**config.mk**
```make
export PLATFORM = ihp-sg13g2
export DESIGN_NAME = lsu_data_mem
export DESIGN_NICKNAME = d
export VERILOG_FILES = /design/src/rtl/lsu_pkg.sv /design/src/rtl/lsu_lane_align.sv /design/src/rtl/lsu_data_mem.sv
export SDC_FILE = /design/constraint.sdc
export NUM_CORES = 2
export LEC_CHECK = 0
export BUFFER_PORTS_ARGS = -buffer_cell sg13g2_buf_4
export CAP_MARGIN = 10
export CORE_MARGIN = 25
export CORE_UTILIZATION = 50
export CTS_CLUSTER_DIAMETER = 50
export DETAILED_ROUTE_END_ITERATION = 12
export PLACE_DENSITY = 0.68
export SYNTH_ARGS = -nofsm -noshare
export SYNTH_HDL_FRONTEND = slang
export SYNTH_SLANG_ARGS = --single-unit
export TNS_END_PERCENT = 50
```
**constraint.sdc**
```tcl
create_clock -name clk -period 2.8 [get_ports clk]
set_input_delay 0.28 -clock clk [delete_from_list [all_inputs] [get_ports clk]]
set_output_delay 0.28 -clock clk [all_outputs]
set_load 0.01 [all_outputs]
```
**src/rtl/lsu_pkg.sv**
```systemverilog
// Shared definitions for the LSU data memory: access sizes, FSM states,
// lane masks, sign-bit positions and the lane-control payload.
package lsu_pkg;

  localparam int unsigned DATA_W  = 32;
  localparam int unsigned LANES   = 4;
  localparam int unsigned LANE_W  = 8;

  typedef enum logic [1:0] {
    SZ_B   = 2'b00,
    SZ_H   = 2'b01,
    SZ_W   = 2'b10,
    SZ_RSV = 2'b11
  } size_e;

  typedef enum logic [1:0] {
    IDLE = 2'b00,
    RD   = 2'b01,
    RESP = 2'b10
  } state_e;

  // Lane masks for a lane-0 aligned access; shifted by the lane offset.
  localparam logic [LANES-1:0] BE_B = 4'b0001;
  localparam logic [LANES-1:0] BE_H = 4'b0011;
  localparam logic [LANES-1:0] BE_W = 4'b1111;

  localparam int unsigned SIGN_B = 7;
  localparam int unsigned SIGN_H = 15;

  typedef struct packed {
    logic [1:0] lo;
    size_e      size;
    logic       uns;
  } lane_ctl_t;

endpackage

```
**src/rtl/lsu_lane_align.sv**
```systemverilog
// Byte-enable generator and load extractor/extender, shared by store and load paths.
// Sub-word accesses are forced onto their natural boundary; misalign_c reports the stray bits.
module lsu_lane_align
  import lsu_pkg::*;
(
  input  lane_ctl_t          ctl,
  input  logic [DATA_W-1:0]  wdata,
  input  logic [DATA_W-1:0]  rword,
  output logic [LANES-1:0]   be_c,
  output logic [DATA_W-1:0]  wlanes_c,
  output logic [DATA_W-1:0]  rdata_c,
  output logic               misalign_c
);

  logic [1:0]        off;
  logic [DATA_W-1:0] shifted;

  // Lane offset and enables from size and low address bits.
  always_comb begin
    off        = 2'b00;
    be_c       = '0;
    misalign_c = 1'b0;
    case (ctl.size)
      SZ_B: begin
        off  = ctl.lo;
        be_c = BE_B << off;
      end
      SZ_H: begin
        off        = {ctl.lo[1], 1'b0};
        be_c       = BE_H << off;
        misalign_c = ctl.lo[0];
      end
      SZ_W: begin
        be_c       = BE_W;
        misalign_c = |ctl.lo;
      end
      default: ;
    endcase
  end

  assign wlanes_c = wdata << {off, 3'b000};
  assign shifted  = rword >> {off, 3'b000};

  always_comb begin
    rdata_c = '0;
    case (ctl.size)
      SZ_B:    rdata_c = {{24{~ctl.uns & shifted[SIGN_B]}}, shifted[7:0]};
      SZ_H:    rdata_c = {{16{~ctl.uns & shifted[SIGN_H]}}, shifted[15:0]};
      SZ_W:    rdata_c = shifted;
      default: rdata_c = '0;
    endcase
  end

endmodule

```
**src/rtl/lsu_data_mem.sv**
```systemverilog
// LSU data memory: 1-cycle store / 2-cycle load responder over a word array.
// Define LSU_DATA_MEM_MISALIGN_TRAP_EN to fault misaligned half/word accesses.
module lsu_data_mem
  import lsu_pkg::*;
#(
  parameter int unsigned DEPTH  = 128,
  parameter int unsigned ADDR_W = 9
) (
  input  logic              clk,
  input  logic              rst_n,
  input  logic              req_valid,
  output logic              req_ready,
  input  logic              req_we,
  input  logic [1:0]        req_size,
  input  logic              req_unsigned,
  input  logic [ADDR_W-1:0] req_addr,
  input  logic [DATA_W-1:0] req_wdata,
  output logic              resp_valid,
  input  logic              resp_ready,
  output logic [DATA_W-1:0] resp_rdata,
  output logic              resp_err
);

  localparam int unsigned IDX_W = ADDR_W - 2;
  localparam int unsigned SEL_W = (DEPTH > 1) ? $clog2(DEPTH) : 1;

  state_e            state;
  lane_ctl_t         ld_ctl;
  logic [IDX_W-1:0]  ld_idx;

  lane_ctl_t         cur_ctl_c;
  logic [IDX_W-1:0]  cur_idx_c;
  logic [LANES-1:0]  be_c;
  logic [DATA_W-1:0] wlanes_c;
  logic [DATA_W-1:0] rdata_c;
  logic [DATA_W-1:0] rword_c;
  logic              misalign_c;
  logic              fault_c;
  logic              accept_c;
  logic              wr_en_c;
  logic [DATA_W-1:0] words [DEPTH];

  // The aligner sees the live request in IDLE and the captured load in RD.
  always_comb begin
    if (state == RD) begin
      cur_ctl_c = ld_ctl;
      cur_idx_c = ld_idx;
    end else begin
      cur_ctl_c = '{lo: req_addr[1:0], size: size_e'(req_size), uns: req_unsigned};
      cur_idx_c = req_addr[ADDR_W-1:2];
    end
  end

  assign rword_c = words[SEL_W'(cur_idx_c)];

  lsu_lane_align u_align (
    .ctl        (cur_ctl_c),
    .wdata      (req_wdata),
    .rword      (rword_c),
    .be_c       (be_c),
    .wlanes_c   (wlanes_c),
    .rdata_c    (rdata_c),
    .misalign_c (misalign_c)
  );

`ifdef LSU_DATA_MEM_MISALIGN_TRAP_EN
  assign fault_c = (32'(cur_idx_c) >= DEPTH) || (cur_ctl_c.size == SZ_RSV) || misalign_c;
`else
  logic unused_misalign;
  assign unused_misalign = misalign_c;
  assign fault_c = (32'(cur_idx_c) >= DEPTH) || (cur_ctl_c.size == SZ_RSV);
`endif

  assign req_ready = rst_n && (state == IDLE);
  assign accept_c  = req_valid && req_ready;
  assign wr_en_c   = accept_c && req_we && !fault_c;

  // Word storage: comes up holding its own index and is never touched by reset.
  for (genvar i = 0; i < DEPTH; i++) begin : g_word
    logic [DATA_W-1:0] word = DATA_W'(i);
    always_ff @(posedge clk) begin
      if (wr_en_c && (cur_idx_c == IDX_W'(i))) begin
        for (int b = 0; b < LANES; b++) begin
          if (be_c[b]) word[LANE_W*b +: LANE_W] <= wlanes_c[LANE_W*b +: LANE_W];
        end
      end
    end
    assign words[i] = word;
  end

  // Control FSM with registered response.
  always_ff @(posedge clk or negedge rst_n) begin
    if (!rst_n) begin
      state      <= IDLE;
      resp_valid <= 1'b0;
      resp_rdata <= '0;
      resp_err   <= 1'b0;
      ld_ctl     <= '0;
      ld_idx     <= '0;
    end else begin
      case (state)
        IDLE: begin
          if (accept_c) begin
            if (req_we) begin
              state      <= RESP;
              resp_valid <= 1'b1;
              resp_rdata <= '0;
              resp_err   <= fault_c;
            end else begin
              state  <= RD;
              ld_ctl <= cur_ctl_c;
              ld_idx <= cur_idx_c;
            end
          end
        end
        RD: begin
          state      <= RESP;
          resp_valid <= 1'b1;
          resp_rdata <= fault_c ? '0 : rdata_c;
          resp_err   <= fault_c;
        end
        RESP: begin
          if (resp_ready) begin
            state      <= IDLE;
            resp_valid <= 1'b0;
            resp_rdata <= '0;
            resp_err   <= 1'b0;
          end
        end
        default: state <= IDLE;
      endcase
    end
  end

endmodule
```
# Word level (Yosys, flattened, before mapping)
# Cells that the tools add are included.
# totals
regBits,4144
output_inout_bits,35
input_bits,49
# classes
bitwise_logic,5
mux,24
shift,4
order_cmp,1
eq_ne,135
n_reduce_logical,652
# op_table
op,count
$reduce_and A2 Y1,513
$eq A7 B7 Y1 const B,64
$bmux W32 S7,1
$eq A7 B6 Y1 const B,32
$mux W32,6
$pmux W32 S3,2
$logic_and A1 B1 Y1,132
$eq A7 B5 Y1 const B,16
$eq A7 B4 Y1 const B,8
$shl A32 B5 Y32,1
$shr A32 B5 Y32,1
$eq A7 B3 Y1 const B,4
$eq A7 B2 Y1 const B,2
$pmux W4 S3,1
$ge A8 B8 Y1 const B,1
$not A7 Y8,1
$eq A7 B1 Y1 const B,1
$logic_not A7 Y1,1
$mux W7,1
$eq A2 B2 Y1 const B,3
$mux W2,3
$ne A2 B2 Y1 const B,3
$pmux W1 S3,2
$pmux W2 S3,1
13 further kinds,21

# Longest topological paths before layout
# depth
ltp_word,11
depth_mapped,20

# Modules after synthesis
# A second synthesis with hierarchy kept.
# unflattened
hier_cells,15651
hier_area_um2,364200.5
# by_module_without_submodules
module,n_inst,cells_per_inst,seq_area_each_um2,area_per_inst_um2
lsu_data_mem,1,15424,203009.6,361647.9
lsu_lane_align,1,227,0.0,2552.6

# Least setup slack after synthesis
# Ideal clock, no wire load.
# synth_timing
path_type,register to register
startpoint,reg state[0]
endpoint,reg resp_rdata[4]
path_stages_with_launch,18
setup_time_ns,0.125
path_slack_ns,0.633
arrival_time_ns,2.042
path_cell_list,dfrbpq_1 buf_8 nor2b_2 buf_16 mux2_2 buf_16 buf_16 buf_16 buf_16 buf_16 buf_8 buf_8 mux4_1 mux4_1 a221oi_1 nand2_1 a221oi_1 o21ai_1
# synth_via
elab_chain_cells,10
elab_cells_between_ends,25
# synth_lines
item,line,source
"start, declared",lsu_data_mem.sv:27,state_e state;
"start signal, assigned",lsu_data_mem.sv:94,state <= IDLE;
"start signal, assigned",lsu_data_mem.sv:105,state <= RESP;
"start signal, assigned",lsu_data_mem.sv:110,state <= RD;
$eq A2 B1 Y1,"lsu_data_mem.sv:45, lsu_data_mem.sv:101",
$mux W7,lsu_data_mem.sv:45,if (state == RD) begin
$not A7 Y8 (implied by the code),lsu_data_mem.sv:54,assign rword_c = words[SEL_W'(cur_idx_c)];
$bmux W32 S7,lsu_data_mem.sv:54,
$mux W32 (implied by the code) (2 in a row),lsu_data_mem.sv:54,
$shr A32 B5 Y32,lsu_lane_align.sv:42,"assign shifted = rword >> {off, 3'b000};"
$pmux W32 S3,lsu_lane_align.sv:46,case (ctl.size)
$mux W32,lsu_data_mem.sv:119,resp_rdata <= fault_c ? '0 : rdata_c;
$pmux W32 S3,lsu_data_mem.sv:101,case (state)
"end signal, assigned",lsu_data_mem.sv:119,
"end, declared",lsu_data_mem.sv:20,"output logic [DATA_W-1:0] resp_rdata,"
# Several ways; a longest one is shown, not always the timed one. The select of a mux whose other input is x is not followed.
# A chain may end at the register's enable or synchronous reset.

# Worst setup path in the final report
# layout_timing
startpoint,reg state[0]
endpoint,reg resp_rdata[11]
# layout_via
elab_chain_cells,11
elab_cells_between_ends,27
# layout_lines
item,line,source
$eq A2 B1 Y1,"lsu_data_mem.sv:45, lsu_data_mem.sv:101",
$mux W7,lsu_data_mem.sv:45,
$not A7 Y8 (implied by the code),lsu_data_mem.sv:54,
$bmux W32 S7,lsu_data_mem.sv:54,
$mux W32 (implied by the code) (2 in a row),lsu_data_mem.sv:54,
$shr A32 B5 Y32,lsu_lane_align.sv:42,
$and A1 B1 Y1,lsu_lane_align.sv:47,"SZ_B: rdata_c = {{24{~ctl.uns & shifted[SIGN_B]}}, shifted[7:0]};"
$pmux W32 S3,lsu_lane_align.sv:46,
$mux W32,lsu_data_mem.sv:119,
$pmux W32 S3,lsu_data_mem.sv:101,
# Several ways; a longest one is shown, not always the timed one. The select of a mux whose other input is x is not followed.

==> out/metrics.yaml <==
outcome: "complete, but fails checks"
violations: "fanout limit, setup timing"
ys_ff_latch: 4144
reg2reg_to: "resp_rdata[11]$_DFFE_PN0P_"
vias_per_cell: 6.26
reg2regPathDepth: 20
clock_latency_ns: 0.59
crit_path_max_fanout: 8
clock_skew_ns: 0.0312
cp.required_ns: 3.25
clkSinkCount: 4144
cts.clk_slew.worst_paths_ns: 0.02
power_density_mw_per_mm2: 358
dieArea_sq_mm: 0.804
syn_inst: 16700
yosysWarnings: 1
drive_gt1_share_pct: 13.4
root_buffer: "buf_16"
finalWorstSetupSlack_ns: -0.229
synth_area_leaders: "dfrbpq_1 (57%), mux4_1 (9.1%), mux2_1 (7.5%)"
die_w_um: 897
tritoncts: "built"
timing.final.crit_period_ns: 3.03
rsz0062_at_grt: "true"
wl_metal4_um: 54800
min_to: "g_word[30].word[29]$_DFFE_PP_"
grt_pass1_wl_um: 1240000
finalHoldViolations: 0
synth_top_cell_by_area: "dfrbpq_1"
cp_top_family: "buffers and inverters"
vias: 147000
final_cell_mix: "dfrbpq_1 (4144), tiehi (4096), nand2_1 (3177)"
wl_metal3_um: 404000
maxCapViolations: 0
grtUsageTotal_pct: 13.6
vdd_ir_drop_max_v: 0.0128
routabilityCongestion: 0.564
antenna_found_initial: 19
relSlewSlack_pct: 78.9
worst_setup_path_end_kind: "register"
ff2ff_setup_slack_ns: -0.23
path_buf_inv: 10
nFillCells: 33000
syn2layout_area_growth_pct: 24.6
maxUsedRoutingLayer: "Metal5"
wl_per_cell_um: 37.4
setup_violations: 32
startpoint_type: "register"
fanout_violations: 6
nets: 23200
cpPeakStageDelay_ns: 0.26
p_leak_uw: 20.2
drt-metal2-wl_um: 412000
synth_top_area_share_pct: 56.6
drt_wl_total_um: 880000
tapCellCount: 0
start_util_pct: 50.3
worstHoldPathCells: 5
dp_slack_ns: -0.609
numCtsBuffers: 802
fin_util_pct: 62.6
worstMarginPinSlew_ns: 0.528
drt_first_pass_iters: 6
ys.flop_type: "dfrbpq_1"
grt_max_degree: 17
port_buffers: 83
syn-mean-instance-area_sq_um: 21.5
coreArea_sq_mm: 0.713
layout_commonest_cell: "dfrbpq_1"
crit_path_cell_trace: "nor2b_2, buf_8, mux2_2, buf_16, buf_1, buf_2, buf_8, buf_4, buf_8, mux4_1, a22oi_1, a21oi_1, a221oi_1, buf_2, a221oi_1, buf_1, a21o_1, o21ai_1, buf_4, nand3_1"
drt_iter0_drc: 11100
netlist_area_sq_mm: 0.359
dp_hpwl_um: 670000
grt_pass1_vias: 146000
ios: 84
crit_path_frequent_cell: "buf_8"
fin_crit_sh_pct: 108
drc: 0
max_freq_mhz: 330
dpl_cell_area_sq_mm: 0.402
crit_type: "reg -> reg"
cp_slowest_cell: "mux4_1"
hp-start: "req_wdata[29]"
hold_path_class: "in -> reg"
row_count: 223
antenna_left: 0
synth.distinct_cells: 36
die_h_um: 897
synth_seq_area_share_pct: 56.6
arrival_ns: 3.48
stdcell_area_sq_mm: 0.447
finalMaxSlewViolations: 0
htree_num_levels: 7
clockBufferDepth: 5
overflow: 0
r2r_start: "state[0]$_DFFE_PN0P_"
[cell usage after synthesis (19+ instances only)]
cell / count
nand3_1: 100
a221oi_1: 72
mux2_1: 1484
nor4_1: 19
a21o_1: 25
a21oi_1: 529
nor3_1: 30
a22oi_1: 534
buf_8: 237
nor2_1: 653
nor2b_1: 28
or2_1: 30
mux4_1: 856
and2_1: 76
buf_1: 287
buf_2: 564
dfrbpq_1: 4144
nand2_1: 3209
nand4_1: 36
inv_1: 36
nand2b_1: 49
buf_4: 891
o21ai_1: 2707
buf_16: 34
[cell families after synthesis]
kind of cell    Yosys count  synth area share, %
xor+xnor                  1              0.00405
other cells               1              0.00202
simple gates           4264                 8.91
buf+inv                2049                 7.66
flops                  4144                 56.6
compound gates         3868                 10.2
mux                    2342                 16.6
[cell type report]
| type | count | area [sq um] | area share, % |
|---|---|---|---|
| diodes | 23 | 125 | 0.0280 |
| tie cells | 4096 | 29700 | 6.65 |
| multi-input cells | 10500 | 129000 | 28.8 |
| flip-flops and latches | 4144 | 203000 | 45.4 |
| clock inverters | 216 | 1450 | 0.324 |
| inverters | 36 | 198 | 0.0443 |
| repair buffers | 3577 | 43400 | 9.70 |
| clock buffers | 921 | 40400 | 9.04 |
[through the flow]
| step | TNS (ns) | hold slack (ns) | cells | power (uW) |
|---|---|---|---|---|
| 3_5_place_dp | -29.40 | 0.275 | 22200 | 92500 |
| 6_report | -5.34 | 0.219 | 23500 | 160000 |
| 2_1_floorplan | 0 | 0.262 | 20800 | 88500 |
| 3_3_place_gp | -24.68 | 0.270 | 22200 | 92400 |
| 5_1_grt | -13.34 | 0.000198 | 23500 | 163000 |
| 4_1_cts | -3.91 | 0.00281 | 23400 | 159000 |
[power by group]
part / internal [uW] / switching [uW] / total [uW]
registers: 81400 / 414 / 81800
clock network: 46500 / 21000 / 67500
logic: 4820 / 5830 / 10600
[worst max path at each step]
stage                         startpoint                    endpoint  slack [ns]  cells past startpoint
detailed placement  state[0]$_DFFE_PN0P_  resp_rdata[12]$_DFFE_PN0P_       -0.61                     18
CTS                 state[0]$_DFFE_PN0P_   resp_rdata[4]$_DFFE_PN0P_       -0.19                     16
floorplan           state[0]$_DFFE_PN0P_   resp_rdata[4]$_DFFE_PN0P_        0.63                     17
global placement    state[1]$_DFFE_PN0P_  resp_rdata[18]$_DFFE_PN0P_       -0.49                     15
global route        state[0]$_DFFE_PN0P_  resp_rdata[16]$_DFFE_PN0P_       -0.30                     20
finish              state[0]$_DFFE_PN0P_  resp_rdata[11]$_DFFE_PN0P_       -0.23                     20
[routing by layer]
layer   GRT usage, %  up-vias
Metal5         0.358        -
Metal4          1.04      296
Metal3          23.1     5343
Metal2          30.7    69500
Metal1             -    71900
[sequential cells by signal (all words and copies together) (netlist names)]
signal	cells
resp_err	1
ld_idx	7
state	2
resp_valid	1
g_word.word	4096
ld_ctl	5
resp_rdata	32
[worst register-to-register path, stage delays in order, from the launching register on]
cell and delay [ns]:
dfrbpq_1 0.17, nor2b_2 0.18, buf_8 0.12, mux2_2 0.16
buf_16 0.11, buf_1 0.09, buf_2 0.12, buf_8 0.13
buf_4 0.17, buf_8 0.15, mux4_1 0.26, a22oi_1 0.18
a21oi_1 0.15, a221oi_1 0.12, buf_2 0.12, a221oi_1 0.12
buf_1 0.11, a21o_1 0.13, o21ai_1 0.11, buf_4 0.14
nand3_1 0.07
[what timing repair did]
action                                 CTS  global route
pin swaps                               73            71
endpoints found under the hold margin   29             1
gates resized for setup                188           158
setup endpoints to repair              455          1838
setup buffers                           38            35
hold buffers                            22             1
Note: power is estimated with default switching activity, not from simulation.
